This design was run with a modified .lib file in place of the original IHP SG13G2 PDK's. Gate delays, capacitances and power were changed (see the excerpt below), so these are not the results of the original IHP SG13G2. The PDK's .lef, .gds and wire RC files are unchanged.

$ cat src/rtl/ifm_rd_port.sv
// IFM SRAM front end: arbitrates fill writes over DMA reads, and returns read
// data in order through a credit-protected output FIFO.
module ifm_rd_port #(
  parameter int unsigned DW    = 64,
  parameter int unsigned AW    = 14,
  parameter int unsigned DEPTH = 16384,
  parameter int unsigned FD    = 4
) (
  input  logic          clk,
  input  logic          rst_n,
  input  logic [AW-1:0] m_addr,
  input  logic          m_addr_first,
  input  logic          m_addr_last,
  input  logic          m_addr_valid,
  output logic          m_addr_ready,
  input  logic [AW-1:0] wr_addr,
  input  logic [DW-1:0] wr_data,
  input  logic          wr_valid,
  output logic          wr_ready,
  output logic          mem_en,
  output logic          mem_we,
  output logic [AW-1:0] mem_addr,
  output logic [DW-1:0] mem_wdata,
  input  logic [DW-1:0] mem_rdata,
  output logic [DW-1:0] s_data,
  output logic          s_first,
  output logic          s_last,
  output logic          s_valid,
  input  logic          s_ready,
  output logic          oor_err,
  input  logic          clr_err
);

  localparam int unsigned PW = (FD > 1) ? $clog2(FD) : 1;
  localparam int unsigned CW = $clog2(FD + 1);

  typedef struct packed {
    logic [DW-1:0] data;
    logic          first;
    logic          last;
  } beat_t;

  logic          w_wr_fire;
  logic          w_wr_inrange;
  logic          w_rd_fire;
  logic          w_rd_oor;
  logic          w_pop;
  beat_t         w_push_beat;

  logic [CW-1:0] r_cnt;
  logic          r_if_vld;
  logic          r_if_first;
  logic          r_if_last;
  logic          r_if_oor;
  logic          r_oor_err;

  beat_t         r_fifo [FD];
  logic [PW-1:0] r_wr_ptr;
  logic [PW-1:0] r_rd_ptr;
  logic [CW-1:0] r_fcnt;

  function automatic logic [PW-1:0] ptr_inc(input logic [PW-1:0] p);
    return (p == PW'(FD - 1)) ? '0 : p + PW'(1);
  endfunction

  // Handshakes: writes always win the single SRAM port; reads need a credit.
  assign wr_ready     = rst_n;
  assign m_addr_ready = rst_n & ~wr_valid & (r_cnt < CW'(FD));
  assign w_wr_fire    = wr_valid & wr_ready;
  assign w_rd_fire    = m_addr_valid & m_addr_ready;
  assign w_wr_inrange = 32'(wr_addr) < DEPTH;
  assign w_rd_oor     = 32'(m_addr) >= DEPTH;
  assign w_pop        = s_valid & s_ready;

  always_comb begin
    mem_en    = 1'b0;
    mem_we    = 1'b0;
    mem_addr  = '0;
    mem_wdata = '0;
    if (w_wr_fire) begin
      mem_en    = w_wr_inrange;
      mem_we    = w_wr_inrange;
      mem_addr  = wr_addr;
      mem_wdata = wr_data;
    end else if (w_rd_fire) begin
      mem_en   = ~w_rd_oor;
      mem_addr = m_addr;
    end
  end

  // Credit counter covers the in-flight stage plus FIFO occupancy.
  always_ff @(posedge clk or negedge rst_n) begin
    if (!rst_n) begin
      r_cnt <= '0;
    end else begin
      case ({w_rd_fire, w_pop})
        2'b10:   r_cnt <= r_cnt + CW'(1);
        2'b01:   r_cnt <= r_cnt - CW'(1);
        default: r_cnt <= r_cnt;
      endcase
    end
  end

  // In-flight stage tracks flags while the SRAM read completes.
  always_ff @(posedge clk or negedge rst_n) begin
    if (!rst_n) begin
      r_if_vld   <= 1'b0;
      r_if_first <= 1'b0;
      r_if_last  <= 1'b0;
      r_if_oor   <= 1'b0;
    end else begin
      r_if_vld   <= w_rd_fire;
      r_if_first <= m_addr_first;
      r_if_last  <= m_addr_last;
      r_if_oor   <= w_rd_oor;
    end
  end

  always_comb begin
    w_push_beat       = '0;
    w_push_beat.data  = r_if_oor ? '0 : mem_rdata;
    w_push_beat.first = r_if_first;
    w_push_beat.last  = r_if_last;
  end

  // Output FIFO; the credit scheme guarantees a push never sees it full.
  always_ff @(posedge clk or negedge rst_n) begin
    if (!rst_n) begin
      r_wr_ptr <= '0;
      r_rd_ptr <= '0;
      r_fcnt   <= '0;
      for (int i = 0; i < FD; i++) begin
        r_fifo[i] <= '0;
      end
    end else begin
      if (r_if_vld) begin
        r_fifo[r_wr_ptr] <= w_push_beat;
        r_wr_ptr         <= ptr_inc(r_wr_ptr);
      end
      if (w_pop) begin
        r_rd_ptr <= ptr_inc(r_rd_ptr);
      end
      case ({r_if_vld, w_pop})
        2'b10:   r_fcnt <= r_fcnt + CW'(1);
        2'b01:   r_fcnt <= r_fcnt - CW'(1);
        default: r_fcnt <= r_fcnt;
      endcase
    end
  end

  assign s_valid = (r_fcnt != '0);
  assign s_data  = r_fifo[r_rd_ptr].data;
  assign s_first = r_fifo[r_rd_ptr].first;
  assign s_last  = r_fifo[r_rd_ptr].last;

  // Sticky error: a new out-of-range read beats a simultaneous clear.
  always_ff @(posedge clk or negedge rst_n) begin
    if (!rst_n) begin
      r_oor_err <= 1'b0;
    end else begin
      r_oor_err <= (w_rd_fire & w_rd_oor) | (r_oor_err & ~clr_err);
    end
  end

  assign oor_err = r_oor_err;

endmodule

$ cat config.mk
export PLATFORM = ihp-sg13g2
export DESIGN_NAME = ifm_rd_port
export DESIGN_NICKNAME = d
export VERILOG_FILES = /design/src/rtl/ifm_rd_port.sv
export SDC_FILE = /design/constraint.sdc
export NUM_CORES = 1
export LEC_CHECK = 0
export ABC_AREA = 1
export BUFFER_PORTS_ARGS = -buffer_cell sg13g2_buf_2
export CAP_MARGIN = 20
export CORE_MARGIN = 25
export CORE_UTILIZATION = 60
export DETAILED_ROUTE_END_ITERATION = 16
export GPL_TIMING_DRIVEN = 1
export LIB_FILES = /design/modified/sg13g2_stdcell_typ_1p20V_25C.lib
export MAX_ROUTING_LAYER = Metal4
export PLACE_DENSITY_LB_ADDON = 0.12
export REMOVE_ABC_BUFFERS = 1
export SKIP_LAST_GASP = 1
export SLEW_MARGIN = 20
export SYNTH_ARGS = -nofsm -noshare
export SYNTH_HDL_FRONTEND = slang
export SYNTH_SLANG_ARGS = --single-unit
$ cat constraint.sdc
create_clock -name clk -period 2.4 [get_ports clk]
set_clock_uncertainty 0.1 [all_clocks]
set_input_delay 0.48 -clock clk [delete_from_list [all_inputs] [get_ports clk]]
set_output_delay 0.48 -clock clk [all_outputs]
set_load 0.005 [all_outputs]
$ cat ihp-sg13g2_excerpts/config.mk
# Excerpt of ihp-sg13g2/config.mk
# A value set with ?= is a default, which the design's own settings replace.
export DONT_USE_CELLS += \
sg13g2_lgcp_1 \
sg13g2_sighold \
sg13g2_slgcp_1 \
sg13g2_dfrbp_2
export CORE_MARGIN ?= 17.5
export PLACE_DENSITY ?= 0.65
export MIN_ROUTING_LAYER    ?= Metal2
export MAX_ROUTING_LAYER    ?= Metal5
$ cat ihp-sg13g2_excerpts/tech.lef
# Excerpt of ihp-sg13g2/lef/sg13g2_tech.lef
LAYER Metal1
  TYPE ROUTING ;
  DIRECTION HORIZONTAL ;
  PITCH 0.42 ;
  WIDTH 0.16 ;
END Metal1
LAYER Metal2
  TYPE ROUTING ;
  DIRECTION VERTICAL ;
  PITCH 0.48 ;
  WIDTH 0.20 ;
END Metal2
LAYER Metal3
  TYPE ROUTING ;
  DIRECTION HORIZONTAL ;
  PITCH 0.42 ;
  WIDTH 0.20 ;
END Metal3
LAYER Metal4
  TYPE ROUTING ;
  DIRECTION VERTICAL ;
  PITCH 0.48 ;
  WIDTH 0.20 ;
END Metal4
LAYER Metal5
  TYPE ROUTING ;
  DIRECTION HORIZONTAL ;
  PITCH 0.42 ;
  WIDTH 0.20 ;
END Metal5
# Excerpt of ihp-sg13g2/lef/sg13g2_stdcell.lef
SITE CoreSite
  CLASS CORE ;
  SIZE 0.48 BY 3.78 ;
END CoreSite
$ cat ihp-sg13g2_excerpts/setRC.tcl
# Excerpt of ihp-sg13g2/setRC.tcl
# Resistance in kohm and capacitance in pF, per um of wire. Final timing uses extracted values instead.
set_layer_rc -layer Metal2 -resistance 2.53519E-03 -capacitance 1.69121E-04
set_layer_rc -layer Metal3 -resistance 1.54329E-03 -capacitance 1.82832E-04
set_layer_rc -layer Metal4 -resistance 6.31424E-04 -capacitance 1.66454E-04
set_layer_rc -layer Metal5 -resistance 6.84051E-04 -capacitance 8.57431E-05
set_wire_rc -signal -resistance 2.07259E-03 -capacitance 1.73072E-04
set_wire_rc -clock -resistance 2.48603E-03 -capacitance 1.44812E-04
$ cat ihp-sg13g2_excerpts/modified/cells.lib
/* modified .lib: these are not the original PDK's values */
/* An excerpt, not the whole library; the values are the modified ones that the flow read. It holds,
   for a selection of cell families, the type with the most instances after synthesis. Some cells of
   the worst setup path after synthesis are included. Some of that path's arcs have their delay
   table, with only the index points near the path's slews and loads. The other tables are samples,
   cut to their first index points. Other cells, attributes and tables are omitted. */
/* /design/modified/sg13g2_stdcell_typ_1p20V_25C.lib (modified) */
library (sg13g2_stdcell_typ_1p20V_25C) {
  delay_model : table_lookup;
  capacitive_load_unit (1,pf);
  leakage_power_unit : "1pW";
  time_unit : "1ns";
  voltage_unit : "1V";
  input_threshold_pct_fall : 50;
  input_threshold_pct_rise : 50;
  nom_voltage : 1.2;
  output_threshold_pct_fall : 50;
  output_threshold_pct_rise : 50;
  slew_lower_threshold_pct_fall : 20;
  slew_lower_threshold_pct_rise : 20;
  slew_upper_threshold_pct_fall : 80;
  slew_upper_threshold_pct_rise : 80;
  power_lut_template (POWER_7x7ds1) {
    variable_1 : input_transition_time;
    variable_2 : total_output_net_capacitance;
  }
  lu_table_template (TIMING_DELAY_7x7ds1) {
    variable_1 : input_net_transition;
    variable_2 : total_output_net_capacitance;
  }
  power_lut_template (passive_POWER_7x1ds1) {
    variable_1 : input_transition_time;
  }
  cell (sg13g2_a21oi_1) {
    area : 9.072;
    cell_leakage_power : 138.517;
    pin (Y) {
      direction : "output";
      function : "!((A1*A2)+B1)";
      timing () {
        related_pin : "A1";
        timing_sense : negative_unate;
        timing_type : combinational;
        cell_rise (TIMING_DELAY_7x7ds1) {
          index_1 ("0.0186, 0.0966");
          index_2 ("0.001, 0.0234");
          values ( \
            "0.0722417, 0.275203", \
            "0.111878, 0.325189" \
          );
        }
      }
      internal_power () {
        related_pin : "B1";
        rise_power (POWER_7x7ds1) {
          index_1 ("0.0186, 0.0966");
          index_2 ("0.001, 0.0234");
          values ( \
            "0.00125672, 0.00150747", \
            "0.00122341, 0.00136801" \
          );
        }
      }
    }
    pin (A1) {
      direction : "input";
      capacitance : 0.00313448;
    }
    pin (A2) {
      direction : "input";
      capacitance : 0.00317147;
    }
    pin (B1) {
      direction : "input";
      capacitance : 0.00299342;
    }
  }
  cell (sg13g2_and2_1) {
    area : 9.072;
    cell_leakage_power : 148.619;
    pin (X) {
      direction : "output";
      function : "(A*B)";
      timing () {
        related_pin : "A";
        timing_sense : positive_unate;
        timing_type : combinational;
        cell_rise (TIMING_DELAY_7x7ds1) {
          index_1 ("0.0186, 0.0966, 0.174");
          index_2 ("0.001, 0.0234, 0.039");
          values ( \
            "0.0981203, 0.199921, 0.264602", \
            "0.145761, 0.249003, 0.313571", \
            "0.177024, 0.281489, 0.346391" \
          );
        }
      }
    }
    pin (A) {
      direction : "input";
      capacitance : 0.0021866;
    }
    pin (B) {
      direction : "input";
      capacitance : 0.00218106;
    }
  }
  cell (sg13g2_buf_2) {
    area : 9.072;
    pin (X) {
      direction : "output";
      function : "A";
      timing () {
        related_pin : "A";
        timing_sense : positive_unate;
        timing_type : combinational;
        cell_fall (TIMING_DELAY_7x7ds1) {
          index_1 ("0.0186, 0.0966");
          index_2 ("0.001, 0.0468");
          values ( \
            "0.0988973, 0.19856", \
            "0.157672, 0.259441" \
          );
        }
      }
    }
    pin (A) {
      direction : "input";
      capacitance : 0.0024883;
    }
  }
  cell (sg13g2_buf_8) {
    area : 23.5872;
    cell_leakage_power : 1191.43;
    pin (X) {
      direction : "output";
      function : "A";
    }
    pin (A) {
      direction : "input";
      capacitance : 0.00813749;
    }
  }
  cell (sg13g2_dfrbpq_1) {
    area : 48.9888;
    cell_leakage_power : 1036.35;
    pin (Q) {
      direction : "output";
      function : "IQ";
      timing () {
        related_pin : "CLK";
        timing_sense : non_unate;
        timing_type : rising_edge;
        cell_rise (TIMING_DELAY_7x7ds1) {
          index_1 ("0.0186, 0.0966, 0.174");
          index_2 ("0.001, 0.0234");
          values ( \
            "0.162564, 0.230418", \
            "0.201638, 0.27009", \
            "0.228334, 0.29666" \
          );
        }
      }
    }
    pin (CLK) {
      direction : "input";
      capacitance : 0.0034621;
      internal_power () {
        rise_power (passive_POWER_7x1ds1) {
          index_1 ("0.0186, 0.0966");
          values ( \
            "0.00651761, 0.00628969" \
          );
        }
      }
    }
    pin (D) {
      direction : "input";
      capacitance : 0.00177452;
    }
    pin (RESET_B) {
      direction : "input";
      capacitance : 0.00635832;
    }
    ff (IQ,IQN) {
      clear : "RESET_B'";
      clocked_on : "CLK";
      next_state : "D";
    }
  }
  cell (sg13g2_inv_1) {
    area : 5.4432;
    cell_leakage_power : 122.856;
    pin (Y) {
      direction : "output";
      function : "!(A)";
    }
    pin (A) {
      direction : "input";
      capacitance : 0.00243733;
    }
  }
  cell (sg13g2_inv_2) {
    area : 7.2576;
    pin (Y) {
      direction : "output";
      function : "!(A)";
      timing () {
        related_pin : "A";
        timing_sense : negative_unate;
        timing_type : combinational;
        cell_fall (TIMING_DELAY_7x7ds1) {
          index_1 ("0.0186, 0.0966");
          index_2 ("0.001, 0.0468");
          values ( \
            "0.0216285, 0.0895836", \
            "0.0427726, 0.146561" \
          );
        }
      }
    }
    pin (A) {
      direction : "input";
      capacitance : 0.00482365;
    }
  }
  cell (sg13g2_inv_4) {
    area : 10.8864;
    pin (Y) {
      direction : "output";
      function : "!(A)";
      timing () {
        related_pin : "A";
        timing_sense : negative_unate;
        timing_type : combinational;
        cell_fall (TIMING_DELAY_7x7ds1) {
          index_1 ("0.0966, 0.174, 0.3294, 0.6408");
          index_2 ("0.001, 0.0936");
          values ( \
            "0.0399754, 0.147096", \
            "0.0499174, 0.189534", \
            "0.0623185, 0.253069", \
            "0.0791139, 0.346704" \
          );
        }
      }
    }
    pin (A) {
      direction : "input";
      capacitance : 0.00953793;
    }
  }
  cell (sg13g2_mux2_1) {
    area : 18.144;
    cell_leakage_power : 445.874;
    pin (X) {
      direction : "output";
      function : "(!S*A0)+(S*A1)";
      timing () {
        related_pin : "A0";
        timing_sense : positive_unate;
        timing_type : combinational;
        cell_rise (TIMING_DELAY_7x7ds1) {
          index_1 ("0.0186, 0.0966, 0.174");
          index_2 ("0.001, 0.0234");
          values ( \
            "0.122087, 0.231219", \
            "0.176967, 0.286613", \
            "0.214313, 0.325339" \
          );
        }
      }
    }
    pin (A0) {
      direction : "input";
      capacitance : 0.00266933;
    }
    pin (A1) {
      direction : "input";
      capacitance : 0.00276923;
    }
    pin (S) {
      direction : "input";
      capacitance : 0.0048483;
    }
  }
  cell (sg13g2_nand2_1) {
    area : 7.2576;
    cell_leakage_power : 103.994;
    pin (Y) {
      direction : "output";
      function : "!(A*B)";
      timing () {
        related_pin : "A";
        timing_sense : negative_unate;
        timing_type : combinational;
        cell_rise (TIMING_DELAY_7x7ds1) {
          index_1 ("0.0186, 0.0966, 0.174");
          index_2 ("0.001, 0.0234, 0.039");
          values ( \
            "0.0345314, 0.132028, 0.197746", \
            "0.0664325, 0.19686, 0.264922", \
            "0.0823525, 0.248228, 0.32442" \
          );
        }
      }
    }
    pin (A) {
      direction : "input";
      capacitance : 0.00328996;
    }
    pin (B) {
      direction : "input";
      capacitance : 0.00339506;
    }
  }
  cell (sg13g2_nor2_1) {
    area : 7.2576;
    cell_leakage_power : 131.019;
    pin (Y) {
      direction : "output";
      function : "!(A+B)";
    }
    pin (A) {
      direction : "input";
      capacitance : 0.00319271;
    }
    pin (B) {
      direction : "input";
      capacitance : 0.00306501;
    }
  }
  cell (sg13g2_nor2_2) {
    area : 10.8864;
    pin (Y) {
      direction : "output";
      function : "!(A+B)";
      timing () {
        related_pin : "B";
        timing_sense : negative_unate;
        timing_type : combinational;
        cell_rise (TIMING_DELAY_7x7ds1) {
          index_1 ("0.0186, 0.0966, 0.174");
          index_2 ("0.001, 0.0234");
          values ( \
            "0.0378943, 0.121167", \
            "0.0629336, 0.162555", \
            "0.0758181, 0.197168" \
          );
        }
      }
    }
    pin (A) {
      direction : "input";
      capacitance : 0.00609349;
    }
    pin (B) {
      direction : "input";
      capacitance : 0.00588454;
    }
  }
  cell (sg13g2_nor3_2) {
    area : 16.3296;
    pin (Y) {
      direction : "output";
      function : "!(A+B+C)";
      timing () {
        related_pin : "C";
        timing_sense : negative_unate;
        timing_type : combinational;
        cell_rise (TIMING_DELAY_7x7ds1) {
          index_1 ("0.0186, 0.0966, 0.174");
          index_2 ("0.001, 0.0468, 0.078");
          values ( \
            "0.0564834, 0.309302, 0.476726", \
            "0.0848234, 0.345064, 0.513363", \
            "0.102225, 0.382407, 0.550636" \
          );
        }
      }
    }
    pin (A) {
      direction : "input";
      capacitance : 0.00604767;
    }
    pin (B) {
      direction : "input";
      capacitance : 0.00603939;
    }
    pin (C) {
      direction : "input";
      capacitance : 0.00585044;
    }
  }
  cell (sg13g2_o21ai_1) {
    area : 9.072;
    cell_leakage_power : 127.906;
    pin (Y) {
      direction : "output";
      function : "!((A1+A2)*B1)";
      timing () {
        related_pin : "A2";
        timing_sense : negative_unate;
        timing_type : combinational;
        cell_rise (TIMING_DELAY_7x7ds1) {
          index_1 ("0.0186, 0.0966, 0.174");
          index_2 ("0.001, 0.0234");
          values ( \
            "0.0713502, 0.263964", \
            "0.107235, 0.30743", \
            "0.132421, 0.34989" \
          );
        }
      }
      internal_power () {
        related_pin : "B1";
        rise_power (POWER_7x7ds1) {
          index_1 ("0.0186, 0.0966");
          index_2 ("0.001, 0.0234");
          values ( \
            "0.0014327, 0.00186716", \
            "0.00130295, 0.00166749" \
          );
        }
      }
    }
    pin (A1) {
      direction : "input";
      capacitance : 0.00286582;
    }
    pin (A2) {
      direction : "input";
      capacitance : 0.00283951;
    }
    pin (B1) {
      direction : "input";
      capacitance : 0.00272819;
    }
  }
  cell (sg13g2_or2_1) {
    area : 9.072;
    cell_leakage_power : 132.129;
    pin (X) {
      direction : "output";
      function : "(A+B)";
      timing () {
        related_pin : "A";
        timing_sense : positive_unate;
        timing_type : combinational;
        cell_rise (TIMING_DELAY_7x7ds1) {
          index_1 ("0.0186, 0.0966");
          index_2 ("0.001, 0.0234");
          values ( \
            "0.0614397, 0.133352", \
            "0.101948, 0.174431" \
          );
        }
      }
    }
    pin (A) {
      direction : "input";
      capacitance : 0.00222187;
    }
    pin (B) {
      direction : "input";
      capacitance : 0.00206741;
    }
  }
  cell (sg13g2_xnor2_1) {
    area : 14.5152;
    cell_leakage_power : 360.319;
    pin (Y) {
      direction : "output";
      function : "!(A^B)";
      timing () {
        related_pin : "A";
        timing_sense : non_unate;
        timing_type : combinational;
        cell_rise (TIMING_DELAY_7x7ds1) {
          index_1 ("0.0186, 0.0966");
          index_2 ("0.001, 0.0234, 0.039");
          values ( \
            "0.0821381, 0.281487, 0.417284", \
            "0.123726, 0.33006, 0.466407" \
          );
        }
      }
    }
    pin (A) {
      direction : "input";
      capacitance : 0.00618397;
    }
    pin (B) {
      direction : "input";
      capacitance : 0.00559714;
    }
  }
}
# results with the modified .lib
# == Use of the excerpt's cells after synthesis ==
# synth_cells_by_type
cell,count,total_area_um2
o21ai_1,280,2540.2
nor2_1,279,2024.9
dfrbpq_1,278,13618.9
a21oi_1,265,2404.1
inv_1,157,854.6
nand2_1,84,609.6
buf_8,41,967.1
buf_2,25,226.8
xnor2_1,5,72.6
nor2_2,5,54.4
nor3_2,3,49.0
inv_2,3,21.8
mux2_1,1,18.1
inv_4,1,10.9
and2_1,1,9.1
or2_1,1,9.1
other types (10),127,1458.7
all cells,1556,24949.8

# == Cell delays on the worst setup path before layout ==
# OpenSTA, ideal clock, no wires.
# synth_launch
path_kind,input-to-output
port_arrival_ns,0.4800
# synth_arcs
cell,pins,edges,in_slew_ns,fanout,output_load_pF,cell_delay_ns,out_arrival_ns
nor2_2,B->Y,fall->rise,0.0000,1,0.0049,0.0458,0.5258
inv_2,A->Y,rise->fall,0.0500,2,0.0087,0.0439,0.5697
nor3_2,C->Y,fall->rise,0.0309,4,0.0236,0.1860,0.7557
inv_4,A->Y,rise->fall,0.2213,9,0.0248,0.0936,0.8493
buf_2,A->X,fall->fall,0.0699,10,0.0274,0.1957,1.0450
o21ai_1,A2->Y,fall->rise,0.0889,1,0.0050,0.1393,1.1844
# synth_path_end
arrival_time_ns,1.1844
required_ns,1.8200
path_slack_ns,0.6356

# results with the modified .lib
==> results.txt <==
Syn Inst Count: 1556
Tap cells: 0
Largest net degree at the start of global routing: 9
Largest fanout on the critical path: 7
CTS max path bufs: 3
Total track usage: 16.07%
Unrepaired setup endpoints after global routing: true
Pwr per Cell Area: 452.9 nW/um^2
Metal4 usage: 0.2742%
Insertion delay to the later sink of the worst-skew pair: 0.55 ns
VDD IR max: 9.372 mV
Post-placement cell area: 28190 um^2
Fillers: 1661
Die height: 253.9 um
Clock sinks: 278
Nets@finish: 2239
GRT busiest layer: Metal2
Clock Power Share: 26.5%
Max-slew headroom: 79.14%
CP max stage cell: dfrbpq_2
Cell area after synthesis: 24950 um^2
Most frequent cell after synthesis: o21ai_1
Metal2 Use GR: 28.83%
Most frequent CP cell: buf_8
ANT nets after route: 0
Fraction of layout cells with a size suffix above 1: 25.06%
Hold Crit Class: in2reg
Max-slew violation count: 0
Syn Area/Cell: 16.03 um^2
Final Hold Vio Count: 0
Via density per instance: 5.954
Tmin final: 2.417 ns
WP buf/inv: 4
Worst slew pin tran: 0.5231 ns
#FFs+latches synth: 278
Fraction of power spent switching nets: 34.15%
Logic pwr share: 33.6%
Core ar.: 40680 um^2
Starting DRT DRC Count: 667
Detailed Place HPWL: 46.22 mm
Die footprint: 64480 um^2
Outcome: complete, but fails checks
Unique cell type count in the Yosys netlist: 26
Share of the synthesized area in the top cell type: 54.59%
Yosys synthesis warning count: 1
Critical path type: reg2out
Total Routed Length: 58.81 mm
Initial core utilization: 61.34%
Worst path required time: 1.82 ns
Synth area leaders: dfrbpq_1 55%, o21ai_1 10%, a21oi_1 9.6%
CP arrival: 1.84 ns
Initial DRT Pass Iterations: 5
Setup crit start kind: flop
Failing checks: setup timing
Top Ports: 314
Clk root buf: buf_8
Pins over their fanout limit: 0
Antenna violations before repair: 0
H-Tree Depth: 3
Crit end category: output pin
Largest delay share family, worst path: buffers and inverters
R2r setup slk: 0.25 ns
Buffers on Ports: 313
Area grow syn2layout: 25.69%
Placer congestion estimate: 0.9091
Residual DRC count: 0
Remaining global-route overflow: 0
Primary FF master, synth: dfrbpq_1
DIE WIDTH: 253.9 um
Share of power burned in registers: 39.9%
Worst-path clk slew: 0.04 ns
Seq/Total Area, Yosys: 54.59%
Pleak: 1217 nW
Slowest Stage Delay on Critical Path: 0.27 ns
Metal4 Routed Length: 1.741 mm
Final setup violation count: 1
Area leader, netlist: dfrbpq_1
Cell Rows: 53
Post-layout util: 77.09%
CTS tree: built
Cells along the critical path: buf_8 > buf_8 > buf_8 > a21oi_1 > o21ai_1 > o21ai_1 > buf_2
Max_cap viols: 0
Wl on Metal2: 30.80 mm
Vias in the first global route: 12618
First-pass GRT wire length: 88.25 mm
Net Sw Power: 4.851 mW
Synth cell count leaders: 280 x o21ai_1, 279 x nor2_1, 278 x dfrbpq_1
Vias after detailed routing: 12379
Power Internal: 9.351 mW
Max frequency: 413.7 MHz
Routing usage on Metal3: 18.45%
DR WL Metal3: 26.27 mm
Drt wl/cell: 28.29 um
Final instance area: 31360 um^2
Number of diodes: 0
TritonCTS buffer count: 44
Final setup margin: -0.01744 ns
Final Cycle Share: 100.7%
-- final timing paths --
check	startpoint	end	cells past startpoint
worst min-delay path	mem_rdata[56]	r_fifo[190]	3
worst min register to register	oor_err	oor_err	1
worst max register to register	r_wr_ptr[0]	r_fifo[251]	6
worst max-delay path	r_rd_ptr[0]	s_data[0]	7
min in group asynchronous	rst_n	r_fifo[218]	2
max in group asynchronous	rst_n	r_fifo[263]	4
-- per-stage QoR --
| stage | TNS (ns) | setup WS [ns] | hold slack [ns] | total power, mW | cells |
|---|---|---|---|---|---|
| 2_1_floorplan | -482.41 | -2.410 | 0.1871 | 7.781 | 1441 |
| 3_3_place_gp | 0 | 0.1430 | 0.1903 | 9.472 | 2017 |
| 3_5_place_dp | 0 | 0.1080 | 0.1933 | 9.640 | 2018 |
| 4_1_cts | -0.3075 | -0.07185 | 0.05530 | 13.84 | 2074 |
| 5_1_grt | -3.827 | -0.1259 | 0.03515 | 15.11 | 2079 |
| 6_report | -0.01744 | -0.01744 | 0.07594 | 14.20 | 2079 |
-- worst register-to-register path, stage delays in order, from the launching register on --
cell and delay [ns]:
dfrbpq_1 0.22, nand2b_2 0.19, nor2_1 0.44, buf_2 0.45
buf_1 0.34, nor2_1 0.11, a21oi_1 0.16
-- metal layers --
metal	part of all wire (%)	vias to the layer above
Metal4	3.0	0
Metal2	52	5792
Metal3	45	257
Metal1	-	6330
Metal5	0	-
-- state kept, by name, summed over array words and instances, names as in the netlist --
| name | flops |
|---|---|
| oor_err | 1 |
| r_wr_ptr | 2 |
| r_rd_ptr | 2 |
| r_if_vld | 1 |
| r_fifo | 264 |
| r_if_last | 1 |
| r_fcnt | 3 |
| r_cnt | 3 |
| r_if_first | 1 |
-- cell usage in the layout, fill, tap and decap left out, drive strengths merged --
cell type	Yosys	final
a21oi	265	265
dfrbpq	278	278
inv	161	161
dlygate4sd3	0	3
nor2	284	284
mux2	1	1
xnor2	5	5
xor2	1	1
or2	1	1
nor2b	70	70
buf	115	635
nor3	5	5
o21ai	280	280
nand2b	1	1
a22oi	1	1
nand2	87	87
and2	1	1
-- power groups by stage --
stage | clock, mW | combinational, mW | sequential [mW]
after global placement | 0 | 3.83 | 5.64
after detailed placement | 0 | 3.97 | 5.67
after CTS | 3.77 | 4.42 | 5.66
after floorplan | 0 | 1.98 | 5.80
final | 3.76 | 4.77 | 5.67
after global routing | 3.95 | 5.37 | 5.79
-- repair_timing --
item                                   4_1_cts  5_1_grt
hold buffers                                 3        0
gates cloned                                 0        0
endpoints found under the hold margin        3        0
gates resized for setup                     95       68
setup endpoints to repair                   66       66
pin swaps                                    5       21
setup buffers                                3        6
-- final cells by class --
| class | instances | area [um^2] | share of cell area [%] |
|---|---|---|---|
| clock buffers | 50 | 2050 | 6.538 |
| multi-input cells | 1002 | 8676 | 27.67 |
| repair buffers | 588 | 6116 | 19.50 |
| inverters | 161 | 892.7 | 2.847 |
| flip-flops and latches | 278 | 13620 | 43.44 |
-- cell families (layout without fill, tap and decap cells) --
| group | count (synthesis) | in the layout | synth area share, % |
|---|---|---|---|
| flip-flops | 278 | 278 | 54.59 |
| XOR/XNOR | 6 | 6 | 0.3491 |
| multiplexers | 1 | 1 | 0.07272 |
| buffers and inverters | 276 | 799 | 11.21 |
| AO/OA/AOI/OAI | 546 | 546 | 19.86 |
| AND/OR/NAND/NOR | 449 | 449 | 13.93 |
Power figures use the tool's default switching activity.
